### src/rtl/branch_hazard_ctrl_pkg.sv
// Shared encodings and shadow-stage type for the ID-stage branch hazard sequencer.
package branch_hazard_ctrl_pkg;

  localparam logic [1:0] BH_IDLE = 2'd0;
  localparam logic [1:0] BH_WAIT = 2'd1;
  localparam logic [1:0] BH_SLOT = 2'd2;

  localparam logic [1:0] FWD_RF  = 2'b00;
  localparam logic [1:0] FWD_MEM = 2'b01;
  localparam logic [1:0] FWD_WB  = 2'b10;

  typedef struct packed {
    logic       valid;
    logic [4:0] dst;
    logic       is_load;
  } bh_stage_t;

  localparam bh_stage_t BH_BUBBLE = '0;

endpackage

### src/rtl/branch_hazard_ctrl_if.sv
// ID-stage branch/producer inputs and hazard-control outputs of branch_hazard_ctrl.
interface branch_hazard_ctrl_if #(
  parameter int unsigned STALL_CNT_W = 32
);
  logic                   id_valid;
  logic                   id_we;
  logic [4:0]             id_dst;
  logic                   id_is_load;
  logic                   br_valid;
  logic                   br_uses_rt;
  logic [4:0]             br_rs;
  logic [4:0]             br_rt;
  logic                   br_taken;
  logic                   br_likely;
  logic                   stall;
  logic [1:0]             fwd_a;
  logic [1:0]             fwd_b;
  logic                   pc_sel;
  logic                   nullify;
  logic [STALL_CNT_W-1:0] stall_cycles;

  modport master (
    output id_valid, id_we, id_dst, id_is_load, br_valid, br_uses_rt, br_rs, br_rt,
           br_taken, br_likely,
    input  stall, fwd_a, fwd_b, pc_sel, nullify, stall_cycles
  );

  modport slave (
    input  id_valid, id_we, id_dst, id_is_load, br_valid, br_uses_rt, br_rs, br_rt,
           br_taken, br_likely,
    output stall, fwd_a, fwd_b, pc_sel, nullify, stall_cycles
  );
endinterface

### src/rtl/bh_hazard_check.sv
// Resolves one branch source register against the EX/MEM/WB shadows: stall or forward select.
module bh_hazard_check
  import branch_hazard_ctrl_pkg::*;
(
  input  logic [4:0] src_i,
  input  bh_stage_t  ex_i,
  input  bh_stage_t  mem_i,
  input  bh_stage_t  wb_i,
  output logic       hazard_o,
  output logic [1:0] fwd_o
);

  // An EX producer always stalls, so only the MEM load flag matters.
  logic unused_load;
  assign unused_load = ex_i.is_load ^ wb_i.is_load;

  always_comb begin
    hazard_o = 1'b0;
    fwd_o    = FWD_RF;
    if (src_i != 5'd0) begin
      if (ex_i.valid && ex_i.dst == src_i) begin
        hazard_o = 1'b1;
      end else if (mem_i.valid && mem_i.dst == src_i) begin
        if (mem_i.is_load) hazard_o = 1'b1;
        else               fwd_o    = FWD_MEM;
      end else if (wb_i.valid && wb_i.dst == src_i) begin
        fwd_o = FWD_WB;
      end
    end
  end

endmodule

### src/rtl/branch_hazard_ctrl.sv
// ID-stage branch sequencer: stalls on operand hazards, selects forwarding and PC source,
// steps through the delay slot. Define BRANCH_LIKELY_EN to nullify an untaken-likely slot.
module branch_hazard_ctrl
  import branch_hazard_ctrl_pkg::*;
#(
  parameter int unsigned STALL_CNT_W = 32
) (
  input  logic                 clk,
  input  logic                 reset,
  branch_hazard_ctrl_if.slave  bus
);

  logic [1:0]             state_q, state_d;
  bh_stage_t              ex_q, mem_q, wb_q, ex_d;
  logic [STALL_CNT_W-1:0] stall_cycles_q;
  logic                   haz_rs, haz_rt;
  logic [1:0]             fwd_rs, fwd_rt;
  logic                   active, hazard, resolve, stall, nullify;

  bh_hazard_check u_chk_rs (
    .src_i    (bus.br_rs),
    .ex_i     (ex_q),
    .mem_i    (mem_q),
    .wb_i     (wb_q),
    .hazard_o (haz_rs),
    .fwd_o    (fwd_rs)
  );

  bh_hazard_check u_chk_rt (
    .src_i    (bus.br_rt),
    .ex_i     (ex_q),
    .mem_i    (mem_q),
    .wb_i     (wb_q),
    .hazard_o (haz_rt),
    .fwd_o    (fwd_rt)
  );

  // Gated by reset so every output drops as soon as reset asserts.
  assign active  = !reset && ((state_q == BH_IDLE && bus.br_valid) || state_q == BH_WAIT);
  assign hazard  = haz_rs | (bus.br_uses_rt & haz_rt);
  assign resolve = active & ~hazard;
  assign stall   = active & hazard;

  assign bus.stall        = stall;
  assign bus.pc_sel       = resolve & bus.br_taken;
  assign bus.fwd_a        = active ? fwd_rs : FWD_RF;
  assign bus.fwd_b        = (active && bus.br_uses_rt) ? fwd_rt : FWD_RF;
  assign bus.nullify      = nullify;
  assign bus.stall_cycles = stall_cycles_q;

`ifdef BRANCH_LIKELY_EN
  logic nullify_q;
  assign nullify = nullify_q;

  always_ff @(posedge clk or posedge reset) begin
    if (reset) nullify_q <= 1'b0;
    else       nullify_q <= resolve & bus.br_likely & ~bus.br_taken;
  end
`else
  logic unused_br_likely;
  assign unused_br_likely = bus.br_likely;
  assign nullify          = 1'b0;
`endif

  always_comb begin
    state_d = state_q;
    case (state_q)
      BH_IDLE: if (bus.br_valid) state_d = hazard ? BH_WAIT : BH_SLOT;
      BH_WAIT: if (!hazard) state_d = BH_SLOT;
      BH_SLOT: state_d = BH_IDLE;
      default: state_d = BH_IDLE;
    endcase
  end

  always_comb begin
    if (stall || nullify || !bus.id_valid) begin
      ex_d = BH_BUBBLE;
    end else begin
      ex_d = '{valid: bus.id_we && (bus.id_dst != 5'd0), dst: bus.id_dst,
               is_load: bus.id_is_load};
    end
  end

  always_ff @(posedge clk or posedge reset) begin
    if (reset) begin
      state_q        <= BH_IDLE;
      ex_q           <= BH_BUBBLE;
      mem_q          <= BH_BUBBLE;
      wb_q           <= BH_BUBBLE;
      stall_cycles_q <= '0;
    end else begin
      state_q <= state_d;
      ex_q    <= ex_d;
      mem_q   <= ex_q;
      wb_q    <= mem_q;
      if (stall && stall_cycles_q != {STALL_CNT_W{1'b1}}) begin
        stall_cycles_q <= stall_cycles_q + STALL_CNT_W'(1);
      end
    end
  end

endmodule

### src/flat_wrapper.sv
// flat-port wrapper written by rule: the top's interface ports become plain ports
module branch_hazard_ctrl_flat import branch_hazard_ctrl_pkg::*;
#(
  parameter int unsigned STALL_CNT_W = 32
)
  (clk, reset, bus_id_valid, bus_id_we, bus_id_dst, bus_id_is_load, bus_br_valid, bus_br_uses_rt, bus_br_rs, bus_br_rt, bus_br_taken, bus_br_likely, bus_stall, bus_fwd_a, bus_fwd_b, bus_pc_sel, bus_nullify, bus_stall_cycles);
  branch_hazard_ctrl_if #(.STALL_CNT_W(STALL_CNT_W)) bus_i ();
  input  logic clk;
  input  logic reset;
  input wire logic [$bits(bus_i.id_valid)-1:0] bus_id_valid;
  input wire logic [$bits(bus_i.id_we)-1:0] bus_id_we;
  input wire logic [$bits(bus_i.id_dst)-1:0] bus_id_dst;
  input wire logic [$bits(bus_i.id_is_load)-1:0] bus_id_is_load;
  input wire logic [$bits(bus_i.br_valid)-1:0] bus_br_valid;
  input wire logic [$bits(bus_i.br_uses_rt)-1:0] bus_br_uses_rt;
  input wire logic [$bits(bus_i.br_rs)-1:0] bus_br_rs;
  input wire logic [$bits(bus_i.br_rt)-1:0] bus_br_rt;
  input wire logic [$bits(bus_i.br_taken)-1:0] bus_br_taken;
  input wire logic [$bits(bus_i.br_likely)-1:0] bus_br_likely;
  output wire logic [$bits(bus_i.stall)-1:0] bus_stall;
  output wire logic [$bits(bus_i.fwd_a)-1:0] bus_fwd_a;
  output wire logic [$bits(bus_i.fwd_b)-1:0] bus_fwd_b;
  output wire logic [$bits(bus_i.pc_sel)-1:0] bus_pc_sel;
  output wire logic [$bits(bus_i.nullify)-1:0] bus_nullify;
  output wire logic [$bits(bus_i.stall_cycles)-1:0] bus_stall_cycles;
  assign bus_i.id_valid = bus_id_valid;
  assign bus_i.id_we = bus_id_we;
  assign bus_i.id_dst = bus_id_dst;
  assign bus_i.id_is_load = bus_id_is_load;
  assign bus_i.br_valid = bus_br_valid;
  assign bus_i.br_uses_rt = bus_br_uses_rt;
  assign bus_i.br_rs = bus_br_rs;
  assign bus_i.br_rt = bus_br_rt;
  assign bus_i.br_taken = bus_br_taken;
  assign bus_i.br_likely = bus_br_likely;
  assign bus_stall = bus_i.stall;
  assign bus_fwd_a = bus_i.fwd_a;
  assign bus_fwd_b = bus_i.fwd_b;
  assign bus_pc_sel = bus_i.pc_sel;
  assign bus_nullify = bus_i.nullify;
  assign bus_stall_cycles = bus_i.stall_cycles;
  branch_hazard_ctrl #(.STALL_CNT_W(STALL_CNT_W)) u_core (.clk(clk), .reset(reset), .bus(bus_i));
endmodule
### config.mk
export PLATFORM = asap7
export DESIGN_NAME = branch_hazard_ctrl_flat
export DESIGN_NICKNAME = d
export VERILOG_FILES = /design/src/rtl/branch_hazard_ctrl_pkg.sv /design/src/rtl/branch_hazard_ctrl_if.sv /design/src/rtl/bh_hazard_check.sv /design/src/rtl/branch_hazard_ctrl.sv /design/src/flat_wrapper.sv
export SDC_FILE = /design/constraint.sdc
export NUM_CORES = 1
export LEC_CHECK = 0
export BUFFER_PORTS_ARGS = -buffer_cell BUFx2_ASAP7_75t_R
export CORE_UTILIZATION = 50
export CORNER = TC
export CTS_BUF_LIST = BUFx4_ASAP7_75t_R BUFx8_ASAP7_75t_R BUFx16f_ASAP7_75t_R
export DETAILED_ROUTE_END_ITERATION = 16
export GPL_ROUTABILITY_DRIVEN = 0
export PLACE_DENSITY = 0.77
export SYNTH_ARGS = -nofsm -noshare
export SYNTH_HDL_FRONTEND = slang
export SYNTH_SLANG_ARGS = --single-unit
### constraint.sdc
# times in ps, capacitances in fF
create_clock -name clk -period 393 [get_ports clk]
set_input_delay 19.65 -clock clk [delete_from_list [all_inputs] [get_ports clk]]
set_output_delay 19.65 -clock clk [all_outputs]
set_load 2 [all_outputs]
==> run_results.csv, run 1 <==
group,metric,value,unit
sta,slew_headroom,23.4,%
synth,synth_area,44.2,um^2
finish,antenna_cells,0,
floorplanning,die-height,11.4,um
synth,synthArstFlopShare,100,%
sta,worst_pin_slew,245,ps
synth,synth.distinct_cells,32,
setup_path,critical_path.startpoint_type,"register",
synth,synth_common_cells,"INVx1 (66), DFFASRHQNx1 (54), XNOR2x2 (27)",
clock_tree,clockRootBuffer,"BUFx4",
synth,synth_xor_area_share,17.1,%
clock_tree,cts_tree,"built",
synth,synth_flop_cell,"DFFASRHQNx1",
sta,post-route-period-util,97.1,%
synth,yosysTopAreaCellShare,46.3,%
setup_path,end_kind,"output port",
drt,dr.pass1.iters,4,
setup_path,worstPathMaxFanout,23,
power_and_ir_drop,ir_drop,0.00165,V
setup_path,critical_path_class,"register to output port",
drt,drtIter0Drc,96,
floorplanning,core,85.8,um^2
clock_tree,clkSlewWorstSetupHoldPaths,31,ps
power_and_ir_drop,leakage,0.0450,uW
sta,rsz0062_at_grt,"false",
synth,yosys_warnings,1,
synth,yosys-top-cells-area,"DFFASRHQNx1 (46%), XNOR2x2 (9.8%), INVx1 (6.5%)",
place,dp_cells,484,
drt,avgRoutedWirePerCell,1.60,um
outcome,status,"finished clean",
floorplanning,io_pins,63,
drt,drc,0,
finish,fillerInstances,467,
clock_tree,clockBufferDepth,2,
floorplanning,die_width,11.4,um
sta,hold_viol,0,
power_and_ir_drop,finalPower,269,uW
finish,drive_gt1_share,35.4,%
synth,yosys.area.top_type,"DFFASRHQNx1",
flow_run,maxCapViolations,0,
floorplanning,initial_core_util,51.5,%
synth,yosys.area_share.adder,0,%
synth,avgSynthCellArea,0.149,um^2
global_routing,grt_pass1_vias,2950,
sta,fin_crit,381,ps
synth,synth-compound-area-share,6.67,%
synth,synthCells,297,
synth,synth.most_common_cell,"INVx1",
power_and_ir_drop,p_per_area,4810,mW/mm^2
sta,maxClockFrequency,2620,MHz
sta,final.setup.tns,0,ps
global_routing,grt-ovfl-total,0,
synth,synth_comb_area_leader,"simple AND/OR/NAND/NOR gates",
synth,synthSimpleGateAreaFrac,21.5,%
synth,yosysSeqAreaShare,46.3,%
global_routing,gr-usage-all-layers,8.07,%
setup_path,required,373,ps
drt,vias_per_cell,6.20,
finish,finalNonFillerCells,517,
global_routing,grt_pass1_wl,1340,um
global_routing,grt_start_max_net_pins,55,
worst_hold_path,hp-class,"input pin to register",
floorplanning,row_count,34,
clock_tree,htree_num_levels,2,
drt,ant_nets,0,
synth,synth_seq_cells,54,
place,dp_hpwl,616,um
sta,maxSlewViolCount,0,
floorplanning,design.die.area,130,um^2
setup_path,arrival,362,ps
clock_tree,numCtsBuffers,5,
drt,wl,829,um
clock_tree,worstSkewPairLatency,60,ps
place,portBuffers,60,
sta,setup_violations,0,
finish,finalNetCount,472,
drt,num_vias,3205,
finish,synthToLayoutAreaGrowth,26.8,%
clock_tree,clock-sinks,54,
sta,finClkSkew,4.77,ps
[per-stage QoR]
stage	hold slack (ps)	util, %	instance area (um^2)	setup slack [ps]
6_report	1.65	65.3	56.0	11.6
5_1_grt	0.623	65.3	56.0	0.0424
4_1_cts	1.00	65.0	55.8	3.60
3_5_place_dp	39.6	62.2	53.3	3.73
3_3_place_gp	39.7	62.2	53.3	9.30
2_1_floorplan	21.3	-	46.5	1.96
[layout by cell type (no fill, tap or decap), types with 3 or more instances in the layout]
| cell type | Yosys | final |
|---|---|---|
| DFFASRHQNx1 | 54 | 54 |
| BUFx4 | 0 | 5 |
| OAI21x1 | 3 | 3 |
| AND3x1 | 21 | 21 |
| AND4x1 | 14 | 14 |
| BUFx2 | 5 | 83 |
| OR5x1 | 11 | 11 |
| TIEHIx1 | 1 | 54 |
| INVx1 | 66 | 65 |
| OR4x1 | 19 | 19 |
| OR3x1 | 9 | 8 |
| XNOR2x2 | 27 | 27 |
| OA21x2 | 4 | 4 |
| OR2x2 | 4 | 3 |
| BUFx3 | 0 | 14 |
| NAND2x1 | 3 | 3 |
| XOR2x2 | 8 | 8 |
| NOR2x1 | 12 | 12 |
| XNOR2x1 | 11 | 11 |
| OA211x2 | 3 | 3 |
| AO21x1 | 3 | 3 |
| AND5x1 | 3 | 3 |
[power by group]
part / total, uW / switching (uW) / internal (uW)
Sequential: 135 / 5.12 / 130
Combinational: 54.4 / 26.7 / 27.6
Clock: 80.2 / 53.3 / 26.9
[logic make-up (layout without fill, tap and decap cells)]
| logic type | after synthesis | after routing |
|---|---|---|
| AOI/OAI and AO/OA | 24 | 24 |
| xor gates and xnor gates | 46 | 46 |
| buffers and inverters | 73 | 172 |
| DFF | 54 | 54 |
| other | 2 | 55 |
| and+or+nand+nor | 98 | 98 |
[per-layer routing]
layer | up-vias | wire length, um | share of wire [%] | GRT usage [%]
M1 | 1226 | - | - | -
M2 | 1722 | 275 | 33 | 17.4
M3 | 211 | 418 | 50 | 16.5
M4 | 46 | 96 | 12 | 2.56
M5 | 0 | 38 | 4.6 | 3.08
M6 | 0 | 0 | 0 | 0
M7 | - | 0 | 0 | 0
[registers in the layout, summed over array words and instances, names as in the netlist]
name	cells
u_core.ex_q	7
u_core.mem_q	7
u_core.bus.stall_cycles	32
u_core.wb_q	6
u_core.state_q	2
[worst max-delay path: stages (launching register included)]
cell and delay [ps]:
DFFASRHQNx1 75, XOR2x2 39, OA211x2 26, AND4x1 37, AO22x1 36, OAI21x1 14, INVx1 14, BUFx6f 26
BUFx2 29
[final cells by class]
cell class / instances / area (um^2) / share of cell area, %
Clock buffer: 5 / 0.510 / 0.911
Clock inverter: 3 / 0.248 / 0.443
Inverter: 66 / 2.90 / 5.18
Multi-Input combinational cell: 168 / 20.1 / 35.8
Sequential cell: 54 / 20.5 / 36.6
Tap cell: 68 / 1.98 / 3.54
Tie cell: 55 / 2.41 / 4.30
Timing Repair Buffer: 98 / 7.42 / 13.3
[worst paths after layout]
| check | slack, ps | cells past startpoint | startpoint | end |
|---|---|---|---|---|
| worst min register to register | 46 | 1 | u_core.ex_q[0] | u_core.mem_q[0] |
| worst min-delay path | 2 | 4 | bus_br_valid | u_core.state_q[0] |
| min in group asynchronous | 7 | 2 | reset | u_core.wb_q[1] |
| worst max-delay path | 12 | 8 | u_core.ex_q[3] | bus_stall |
| worst max register to register | 12 | 7 | u_core.bus.stall_cycles[3] | u_core.bus.stall_cycles[7] |
| max in group asynchronous | 325 | 2 | reset | u_core.wb_q[5] |
[what timing repair did]
item | CTS | global route
hold endpoints to repair | 9 | 0
gates resized for setup | 1 | 1
endpoints found under the setup margin | 6 | 10
hold buffers | 23 | 0
setup buffers | 0 | 2
Note: power is estimated with default switching activity, not from simulation.
==> inputs of run 2 (changes only) <==
Settings changed: PLACE_DENSITY 0.77 to 0.74, RECOVER_POWER set to 50, SLEW_MARGIN set to 20.
Clock period 393 ps to 465 ps, I/O delays scaled along.
==> run 2 against run 1 <==
Against the previous run: the run now ends with capacitance limit, slew limit unresolved; non-clock buffer count decreased by 12; first-iteration DRC count is 35% lower; via count down 2.1%; combinational power is 25% lower; clock skew down 0.24 ps; flip-flop and latch count stayed put; sequential share of layout area is 0.86 points higher; critical path depth fell by 1; clock-buffer cell count did not move; power is 18% lower; hold slack gained 3.6 ps; core utilization shrank 1.5 points.
==> run_results.csv, run 2 (synthesis results as in run 1) <==
group,metric,value,unit
sta,final.setup.tns,0,ps
place,portBuffers,60,
drt,drtIter0Drc,62,
sta,maxClockFrequency,2350,MHz
drt,wl,811,um
clock_tree,clock-sinks,54,
finish,finalNetCount,460,
drt,ant_nets,0,
drt,drt-m2-wl,275,um
setup_path,arrival,468,ps
drt,vias_per_cell,6.22,
setup_path,critPathSlowestCell,"DFFASRHQNx1",
drt,dr.pass1.iters,4,
drt,drc,0,
sta,maxSlewViolCount,55,
setup_path,critical_path.startpoint_type,"register",
global_routing,gr-usage-all-layers,7.93,%
setup_path,critPathMaxStageDelay,81,ps
place,dp_hpwl,616,um
sta,setup_violations,0,
setup_path,r2r_start,"u_core.bus.stall_cycles[16]",
clock_tree,numCtsBuffers,5,
drt,num_vias,3139,
setup_path,cp_common_cell,"OR4x1",
clock_tree,clockRootBuffer,"BUFx4",
sta,post-route-period-util,91.6,%
floorplanning,die_width,11.4,um
power_and_ir_drop,ir_drop,0.00167,V
finish,drive_gt1_share,33.2,%
worst_hold_path,hp-class,"input pin to register",
floorplanning,initial_core_util,51.5,%
sta,rsz0062_at_grt,"false",
floorplanning,core,85.8,um^2
finish,antenna_cells,0,
clock_tree,clkSlewWorstSetupHoldPaths,30,ps
drt,wl_m3,404,um
clock_tree,worstSkewPairLatency,59,ps
worst_hold_path,min_from,"bus_br_valid",
place,dp_cells,474,
sta,finClkSkew,4.53,ps
clock_tree,htree_num_levels,2,
flow_run,maxCapViolations,1,
clock_tree,postCtsSetupBuffers,0,
floorplanning,die-height,11.4,um
floorplanning,io_pins,63,
global_routing,grt_pass1_wl,1310,um
global_routing,grt_start_max_net_pins,55,
sta,fin_crit,426,ps
global_routing,grt_pass1_vias,2950,
finish,mostFrequentLayoutCell,"BUFx2",
sta,slew_headroom,-40.7,%
setup_path,cp-startpoint,"u_core.bus.stall_cycles[16]",
power_and_ir_drop,p_per_area,4040,mW/mm^2
drt,m4_length,97,um
clock_tree,clockBufferDepth,2,
setup_path,required,507,ps
setup_path,worstPathMaxFanout,19,
power_and_ir_drop,leakage,0.0422,uW
outcome,status,"complete, but fails checks",
setup_path,end_kind,"register",
drt,highest_layer,"M5",
floorplanning,design.die.area,130,um^2
global_routing,grt-ovfl-total,0,
finish,synthToLayoutAreaGrowth,23.9,%
setup_path,critical_path_class,"register to register",
floorplanning,row_count,34,
sta,hold_viol,0,
sta,worst_pin_slew,450,ps
finish,final_cell_mix,"BUFx2 (83), INVx1 (66), DFFASRHQNx1 (54), TIEHIx1 (54), XNOR2x2 (27)",
outcome,violations,"capacitance limit, slew limit",
drt,avgRoutedWirePerCell,1.61,um
finish,largest_reg_flops,32,
clock_tree,cts_tree,"built",
setup_path,cp_cell_sequence,"OR4x1 > OR5x1 > OR4x1 > OR3x1 > OR2x2 > AND4x1 > XNOR2x2",
finish,finalNonFillerCells,505,
run 2: changes by cell type in the layout (fill, tap and decap cells not counted), sizes merged:
cell	before	now
BUF	103	91
run 2: repair_timing:
item,CTS,global route
hold buffers,23,0
gates resized for setup,0,0
endpoints found under the hold margin,9,0
run 2: critical path: cells and delay by family (launching register included):
kind,cells,cell delay [ps]
simple gates,6,295
flops,1,81
xor+xnor,1,28
run 2: cell type report:
class	count	area [um^2]
clock buffers	5	0.510
clock inverters	3	0.190
fillers	474	31.0
inverters	66	2.89
multi-input cells	168	20.0
flip-flops and latches	54	20.5
well taps	68	1.98
tie cells	55	2.41
repair buffers	86	6.31
run 2: final timing paths:
path                       cells past startpoint  slack (ps)                          end
hold reg to reg                                1          47              u_core.mem_q[0]
setup / recovery                               7          39  u_core.bus.stall_cycles[11]
min in group asynchronous                      2          84            u_core.state_q[1]
max in group asynchronous                      2         315   u_core.bus.stall_cycles[5]
hold / removal                                 4           5            u_core.state_q[0]
setup reg to reg                               7          39  u_core.bus.stall_cycles[11]
run 2: stage by stage:
step	hold WS [ps]	setup slack, ps	util [%]	area (um^2)	power, uW
3_3_place_gp	43.5	49.7	61.1	52.4	156
4_1_cts	6.26	40.1	63.8	54.7	221
2_1_floorplan	24.9	64.6	-	46.5	145
3_5_place_dp	43.4	44.3	61.1	52.4	156
5_1_grt	6.21	25.9	63.8	54.7	229
6_report	5.21	38.9	63.8	54.7	221
run 2: routing by layer:
metal  up-vias  GRT usage [%]
M2        1706           17.2
M1        1202              -
M3         191           16.5
M6           0              0
M7           -              0
M5           0           2.45
M4          40           2.56
run 2: power by group:
group	internal [uW]	switching, uW	total (uW)
Combinational	20.4	20.3	40.8
Clock	21.7	43.1	64.9
Sequential	110	5.65	115
Total	152	69.1	221
